### config.mk
export PLATFORM = ihp-sg13g2
export DESIGN_NAME = uart_tx_buffered
export DESIGN_NICKNAME = d
export VERILOG_FILES = /design/src/rtl/uart_tx_buffered.sv
export SDC_FILE = /design/constraint.sdc
export NUM_CORES = 1
export LEC_CHECK = 0
export BUFFER_PORTS_ARGS = -buffer_cell sg13g2_buf_2
export CAP_MARGIN = 40
export CORE_UTILIZATION = 61
export CTS_CLUSTER_DIAMETER = 80
export CTS_CLUSTER_SIZE = 5
export DETAILED_ROUTE_END_ITERATION = 10
export GPL_TIMING_DRIVEN = 0
export PLACE_DENSITY = 0.82
export SLEW_MARGIN = 25
export SYNTH_ARGS = -nofsm -noshare
export SYNTH_HDL_FRONTEND = slang
export SYNTH_SLANG_ARGS = --single-unit
### constraint.sdc
create_clock -name clk -period 1.82 [get_ports clk]
set_clock_uncertainty 0.05 [all_clocks]
set_input_delay 0.182 -clock clk [delete_from_list [all_inputs] [get_ports clk]]
set_output_delay 0.182 -clock clk [all_outputs]
set_load 0.01 [all_outputs]
### src/rtl/uart_tx_buffered.sv
// uart_tx_buffered: FIFO-buffered 8-bit asynchronous serial transmitter.
// Bytes pushed with a one-cycle wr_en strobe are queued in a circular
// buffer and sent LSB-first as contiguous frames on tx (8N1 by default).
// Optional feature macro: UART_TX_PARITY_EN adds an even parity bit (8E1).
module uart_tx_buffered #(
  parameter int CLKS_PER_BIT = 868,
  parameter int FIFO_DEPTH   = 16,
  parameter int FIFO_AW      = 4
) (
  input  logic               clk,
  input  logic               rst,
  input  logic               wr_en,
  input  logic [7:0]         wdata,
  input  logic               clr_ovrflw,
  output logic               tbr_valid,
  output logic               busy,
  output logic               overflow,
  output logic [FIFO_AW:0]   fifo_count,
  output logic               tx
);

  localparam int CW = (CLKS_PER_BIT > 2) ? $clog2(CLKS_PER_BIT) : 1;
  localparam logic [CW-1:0]      CNT_MAX = CW'(CLKS_PER_BIT - 1);
  localparam logic [FIFO_AW:0]   FULL_CNT = (FIFO_AW + 1)'(FIFO_DEPTH);

`ifdef UART_TX_PARITY_EN
  typedef enum logic [2:0] {S_IDLE, S_START, S_DATA, S_PARITY, S_STOP} state_t;
`else
  typedef enum logic [1:0] {S_IDLE, S_START, S_DATA, S_STOP} state_t;
`endif

  // Byte storage and queue bookkeeping
  logic [7:0]          mem [FIFO_DEPTH];
  logic [FIFO_AW-1:0]  wr_ptr;
  logic [FIFO_AW-1:0]  rd_ptr;
  logic [FIFO_AW:0]    count;
  logic                full;
  logic                wr_ok;
  logic                pop;
  logic [7:0]          head;

  // Serialiser state
  state_t              state;
  logic [CW-1:0]       bit_cnt;
  logic [2:0]          bit_idx;
  logic [7:0]          shift;
  logic                bit_done;
`ifdef UART_TX_PARITY_EN
  logic                parity_bit;
`endif

  assign full       = (count == FULL_CNT);
  assign wr_ok      = wr_en && !full;
  assign head       = mem[rd_ptr];
  assign bit_done   = (bit_cnt == '0);
  assign tbr_valid  = !full;
  assign busy       = (state != S_IDLE) || (count != '0);
  assign fifo_count = count;

  // Decide when the serialiser takes the head byte (idle, or end of a stop bit)
  always_comb begin
    pop = 1'b0;
    if (count != '0) begin
      if (state == S_IDLE)
        pop = 1'b1;
      else if (state == S_STOP && bit_done)
        pop = 1'b1;
    end
  end

  // Byte storage: written only on accepted pushes, no reset needed
  always_ff @(posedge clk) begin
    if (wr_ok)
      mem[wr_ptr] <= wdata;
  end

  // Queue pointers and occupancy; fullness is judged on the registered count
  always_ff @(posedge clk or posedge rst) begin
    if (rst) begin
      wr_ptr <= '0;
      rd_ptr <= '0;
      count  <= '0;
    end else begin
      if (wr_ok)
        wr_ptr <= wr_ptr + 1'b1;
      if (pop)
        rd_ptr <= rd_ptr + 1'b1;
      case ({wr_ok, pop})
        2'b10:   count <= count + 1'b1;
        2'b01:   count <= count - 1'b1;
        default: count <= count;
      endcase
    end
  end

  // Sticky overflow: a dropped write wins over a simultaneous clear
  always_ff @(posedge clk or posedge rst) begin
    if (rst)
      overflow <= 1'b0;
    else if (wr_en && full)
      overflow <= 1'b1;
    else if (clr_ovrflw)
      overflow <= 1'b0;
  end

  // Frame sequencer with registered tx so the line never glitches
  always_ff @(posedge clk or posedge rst) begin
    if (rst) begin
      state   <= S_IDLE;
      tx      <= 1'b1;
      bit_cnt <= '0;
      bit_idx <= '0;
      shift   <= '0;
`ifdef UART_TX_PARITY_EN
      parity_bit <= 1'b0;
`endif
    end else begin
      case (state)
        S_IDLE: begin
          tx <= 1'b1;
          if (pop) begin
            shift   <= head;
            state   <= S_START;
            tx      <= 1'b0;
            bit_cnt <= CNT_MAX;
`ifdef UART_TX_PARITY_EN
            parity_bit <= ^head;
`endif
          end
        end

        S_START: begin
          if (bit_done) begin
            state   <= S_DATA;
            bit_idx <= '0;
            tx      <= shift[0];
            bit_cnt <= CNT_MAX;
          end else begin
            bit_cnt <= bit_cnt - CW'(1);
          end
        end

        S_DATA: begin
          if (bit_done) begin
            bit_cnt <= CNT_MAX;
            shift   <= shift >> 1;
            if (bit_idx == 3'd7) begin
`ifdef UART_TX_PARITY_EN
              state <= S_PARITY;
              tx    <= parity_bit;
`else
              state <= S_STOP;
              tx    <= 1'b1;
`endif
            end else begin
              bit_idx <= bit_idx + 3'd1;
              tx      <= shift[1];
            end
          end else begin
            bit_cnt <= bit_cnt - CW'(1);
          end
        end

`ifdef UART_TX_PARITY_EN
        S_PARITY: begin
          if (bit_done) begin
            state   <= S_STOP;
            tx      <= 1'b1;
            bit_cnt <= CNT_MAX;
          end else begin
            bit_cnt <= bit_cnt - CW'(1);
          end
        end
`endif

        S_STOP: begin
          if (bit_done) begin
            if (pop) begin
              // Next queued byte starts immediately: no idle gap between frames
              shift   <= head;
              state   <= S_START;
              tx      <= 1'b0;
              bit_cnt <= CNT_MAX;
`ifdef UART_TX_PARITY_EN
              parity_bit <= ^head;
`endif
            end else begin
              state <= S_IDLE;
              tx    <= 1'b1;
            end
          end else begin
            bit_cnt <= bit_cnt - CW'(1);
          end
        end

        default: begin
          state <= S_IDLE;
          tx    <= 1'b1;
        end
      endcase
    end
  end

endmodule

# After elaboration in Yosys (flattened, before gate mapping)
# Memories as Yosys holds them, arrays and structs flattened.
# Cells that the tools add are included.
# classes
addsub	6
eq_ne	13
n_mux	33
reduce_logical	18
# ops
operator	n
two-way mux 10 bit	3
one-hot mux 10 bit (3 select lines)	1
two-way mux 8 bit	3
one-hot mux 8 bit (3 select lines)	1
two-way mux 1 bit	13
!= test 2 bit, second input constant	6
logical NOT 10 bit	1
two-way mux 2 bit	5
one-hot mux 5 bit (2 select lines)	1
subtractor 10 x 1 -> 10 bit, second input constant	1
two-way mux 3 bit	3
adder 4 x 1 -> 4 bit, second input constant	2
one-hot mux 2 bit (4 select lines)	1
nonzero test 2 bit	4
== test 2 bit, second input constant	3
one-hot mux 3 bit (2 select lines)	1
AND reduction 3 bit	2
adder 5 x 1 -> 5 bit, second input constant	1
== test 5 bit, second input constant	1
AND reduction 5 bit	1
nonzero test 5 bit	1
subtractor 5 x 1 -> 5 bit, second input constant	1
== test 2 x 1 -> 1 bit, second input constant	2
one-hot mux 1 bit (4 select lines)	1
other kinds (9)	11
# totals
register_bits	38
ramBits	128
in_bits	12
output_inout_bits	9
word_cells	80
n_memories	1
# mem_list
memory	depth	width	rd	rd_ports_with_merged_regs	wr	line	source
mem	16	8	1	0	1	33	logic [7:0] mem [FIFO_DEPTH];

# Longest topological paths before layout
# logic_depth
ltp_word	8
ltp_mapped	11
ltp_nobuf	6

# Worst setup path before layout
# Ideal clock, no wire load.
# synth_path
path_type	reg-to-reg
from	register bit_cnt[0]
to	register count[2], in the netlist fifo_count[2]
setup_time_ns	0.126
arrival_time_ns	1.239
t_required_ns	1.644
path_slack_ns	0.405
stages_incl_launch_ff	11
path_buffers	4
synth_period_minus_slack_ns	1.415
path_cell_list	dfrbpq_1 -> buf_4 -> or4_1 -> buf_4 -> or4_1 -> buf_2 -> and2_1 -> buf_2 -> o21ai_1 -> a21oi_1 -> xor2_1
# synth_via
elab_chain_len	7
elab_cells_between_ends	9
cone_classes	eq/ne (2); mux (4); reduce/logical (3)
# synth_rtl
item	line	source
start, declared	44	logic [CW-1:0] bit_cnt;
start signal, assigned	139	bit_cnt <= bit_cnt - CW'(1);
start signal, assigned	160	bit_cnt <= bit_cnt - CW'(1);
start signal, assigned	192	bit_cnt <= bit_cnt - CW'(1);
logical NOT 10 bit *	55	assign bit_done = (bit_cnt == '0);
logical AND 1 bit *	66	else if (state == S_STOP && bit_done)
two-way mux 1 bit *	66	
two-way mux 1 bit *	64	if (state == S_IDLE)
two-way mux 1 bit *	63	if (count != '0) begin
== test 2 x 1 -> 1 bit or == test 2 bit (tied branches)	88	case ({wr_ok, pop})
one-hot mux 5 bit (2 select lines) or nonzero test 2 bit (tied branches)	--	
end signal, assigned	89	2'b10: count <= count + 1'b1;
end signal, assigned	90	2'b01: count <= count - 1'b1;
end signal, assigned	91	default: count <= count;
end, declared	36	logic [FIFO_AW:0] count;
# Every way passes the cells marked *; elsewhere a longest branch is shown, timed or not.
# A chain may end at the register's enable or synchronous reset.

# Worst setup path in the final report
# layout_path
from	register bit_cnt[0]
to	register shift[5]
# layout_via
elab_chain_len	8
elab_cells_between_ends	11
cone_classes	eq/ne (2); mux (6); reduce/logical (3)
# layout_rtl
item	line	source
logical NOT 10 bit *	55	
logical AND 1 bit	66	
two-way mux 1 bit	66	
two-way mux 1 bit	64	
two-way mux 1 bit	63	
two-way mux 8 bit (2 in a row)	--	
one-hot mux 8 bit (3 select lines)	--	
end signal, assigned	146	shift <= shift >> 1;
end, declared	46	logic [7:0] shift;
# Every way passes the cells marked *; elsewhere a longest branch is shown, timed or not. The select of a mux whose other input is x is not followed.

==> results.cfg <==
[die]
start_util = 0.629
die_w_um = 191
die_area_sq_um = 36300
die_h_um = 191
core_area_sq_um = 23400
rows = 40
taps = 0
ios = 21

[setup_path]
cp-start-kind = flip-flop
crit_cells = 12
path_buf_inv = 7
critPathSlowestCell = or4_1
setup.worst_path.end_class = flip-flop
crit_chain = buf_4, or4_1, buf_4, or4_1, buf_4, buf_2, a21oi_2, a22oi_1, buf_4, buf_8, buf_2, a22oi_1
crit_arrival_ps = 1950
worstSetupPathType = reg2reg
required_ps = 2010
crit_fanout = 8
reg2regPathDepth = 12
r2r-start = bit_cnt[0]
critical_path.endpoint = shift[5]
cp_top_family = buffers and inverters
critPathMostFrequentCell = buf_4
startpoint = bit_cnt[0]
reg2reg_to = shift[5]
regToRegSetupSlack_ps = 60
max_stage_delay_ps = 210

[power_and_ir_drop]
p_leak_uw = 0.511
internal_power_uw = 10900
switchingPower_uw = 2490
comb_power_share = 0.161
clkPwrFrac = 0.284
p_seq_frac = 0.554
netSwitchingFraction = 0.186
pwr_density_cell_nw_per_um2 = 758
peakVddDrop_mv = 7.43

[timing]
setup_tns_ps = 0
drv_fanout = 1
worst_pin_slew_ps = 336
setup_viol = 0
hold_viol = 0
period_minus_slack_ps = 1760
slew_headroom = 0.866
post-route-period-util = 0.970
worst_hold_slack_ps = 39.9
timing.fmax_mhz = 567
slew_violations = 0

[layout]
fin_nets = 858
layout_commonest_cell = dfrbpq_1
regArea_sq_um = 8130
synthToLayoutAreaGrowth_pct = 19.7
layout_common_cells = dfrbpq_1, tiehi, mux2_1
multi_input_area_sq_um = 5760
nFillCells = 879
layout-drive-gt1-share = 0.151
num_antenna_cells = 0

[route]
drt-initial-drc-count = 394
vias_per_cell = 6.30
drc_errors = 0
routed_wl_um = 26300
wl_per_cell_um = 30.9
route.metal3.wl_um = 11600
via_count = 5359
metal2_length_um = 13800
firstDrtPassIters = 6
wl_metal4_um = 926
top_layer = Metal4
ant_nets = 0

[synth]
postSynthCellCount = 617
synth-seq-cells = 166
syn_area_sq_um = 14800
synth_area_leaders = dfrbpq_1, mux2_1, mux4_1
avgSynthCellArea_sq_um = 23.9
seq_area_frac_synth = 0.551
yosys.cell_types.count = 37
synth_warnings = 1
yosysTopAreaCell = dfrbpq_1
synth_top_area_share = 0.551

[placement]
gp_congestion = 0.448
portBuffers = 12
dp_hpwl_um = 18400

[grt]
grt_max_degree = 17
grt_overflow = 0
grt_pass1_vias = 5578
grt_use_total = 0.0982
antenna_found_initial = 0
grt_pass1_wl_um = 39900

[clock_tree]
cts_buffers = 49
cts_root_buf = buf_8
clk_path_buf_depth = 3
path_clk_slew_ps = 30
cts_sinks = 166
cts_tree = done
htree_levels = 5
clk-insertion-delay-late_ps = 370

[run_status]
violations = fanout limit
outcome = finished, violations left

[min_path]
hold_path.class = in2reg
min_path_cells = 2

[flow_run]
maxCapViolCount = 0
[cell type report]
| type | count | share of cell area |
|---|---|---|
| repair buffers | 52 | 0.0249 |
| multi-input cells | 367 | 0.326 |
| tie cells | 128 | 0.0526 |
| flip-flops and latches | 166 | 0.461 |
| plain buffers | 60 | 0.0416 |
| inverters | 22 | 0.00699 |
| clock buffers | 49 | 0.0852 |
| clock inverters | 6 | 0.00185 |
[flip-flops by register name, summed over array words and instances (netlist names)]
signal and flops:
bit_cnt 10, bit_idx 3, fifo_count 5, mem 128, overflow 1, rd_ptr 4, shift 8, state 2
tx 1, wr_ptr 4
[through the flow]
stage	std cells	setup WS, ps	total power [uW]	util	cell area (sq um)
final	850	55.2	13400	0.753	17700
after global routing	850	-14.4	13800	0.753	17700
after CTS	843	0.452	13400	0.750	17600
after detailed placement	787	-294	9550	0.683	16000
after global placement	756	172	9390	0.673	15800
after floorplan	744	405	8970	-	15700
[how the worst min path moves through the flow]
stage                 end  startpoint
6_report        mem[5][6]    wdata[6]
5_1_grt         mem[7][1]    wdata[1]
4_1_cts        mem[10][3]    wdata[3]
3_5_place_dp     overflow    overflow
3_3_place_gp     overflow    overflow
2_1_floorplan  bit_cnt[3]  bit_cnt[3]
[what timing repair did]
action | 4_1_cts | 5_1_grt
gates resized for setup | 8 | 8
hold buffers | 1 | 0
endpoints found under the hold margin | 1 | 0
setup buffers | 0 | 8
endpoints found under the setup margin | 16 | 18
pin swaps | 0 | 2
[cells in the mapped netlist, drive strengths merged]
cell type	count
nor2	20
o21ai	27
inv	22
nand3b	1
or3	2
and3	3
and2	9
nand4	3
xor2	3
nor2b	5
nor4	5
a21oi	25
nand3	3
xnor2	8
or2	3
nand2	27
mux4	36
or4	4
dfrbpq	166
a221oi	4
tiehi	1
buf	61
mux2	133
nand2b	12
a22oi	15
a21o	9
nor3	10
[logic make-up (layout without fill, tap and decap cells)]
group | count (synthesis) | in the layout | share of synthesized area
AO/OA/AOI/OAI | 80 | 80 | 0.0558
XOR/XNOR | 11 | 11 | 0.0108
buffers and inverters | 83 | 189 | 0.0584
flip-flops | 166 | 166 | 0.551
multiplexers | 169 | 169 | 0.258
other | 1 | 128 | 0.000492
AND/OR/NAND/NOR | 107 | 107 | 0.0657
[power by group through the flow]
stage          Clock, uW  Sequential (uW)  Combinational [uW]
6_report            3800             7420                2150
2_1_floorplan          0             7250                1720
3_5_place_dp           0             7450                2100
5_1_grt             4000             7510                2330
3_3_place_gp           0             7360                2030
4_1_cts             3820             7410                2140
[layer usage]
| metal | vias up | track usage |
|---|---|---|
| Metal2 | 2500 | 0.247 |
| Metal5 | - | 0 |
| Metal1 | 2728 | - |
| Metal3 | 131 | 0.155 |
| Metal4 | 0 | 0 |
[worst register-to-register path, delay by kind of cell, from the launching register on]
| family | cells | stage delay (ps) |
|---|---|---|
| flip-flops | 1 | 170 |
| buffers and inverters | 7 | 720 |
| AND/OR/NAND/NOR | 2 | 400 |
| AO/OA/AOI/OAI | 3 | 300 |
Power figures use the tool's default switching activity.
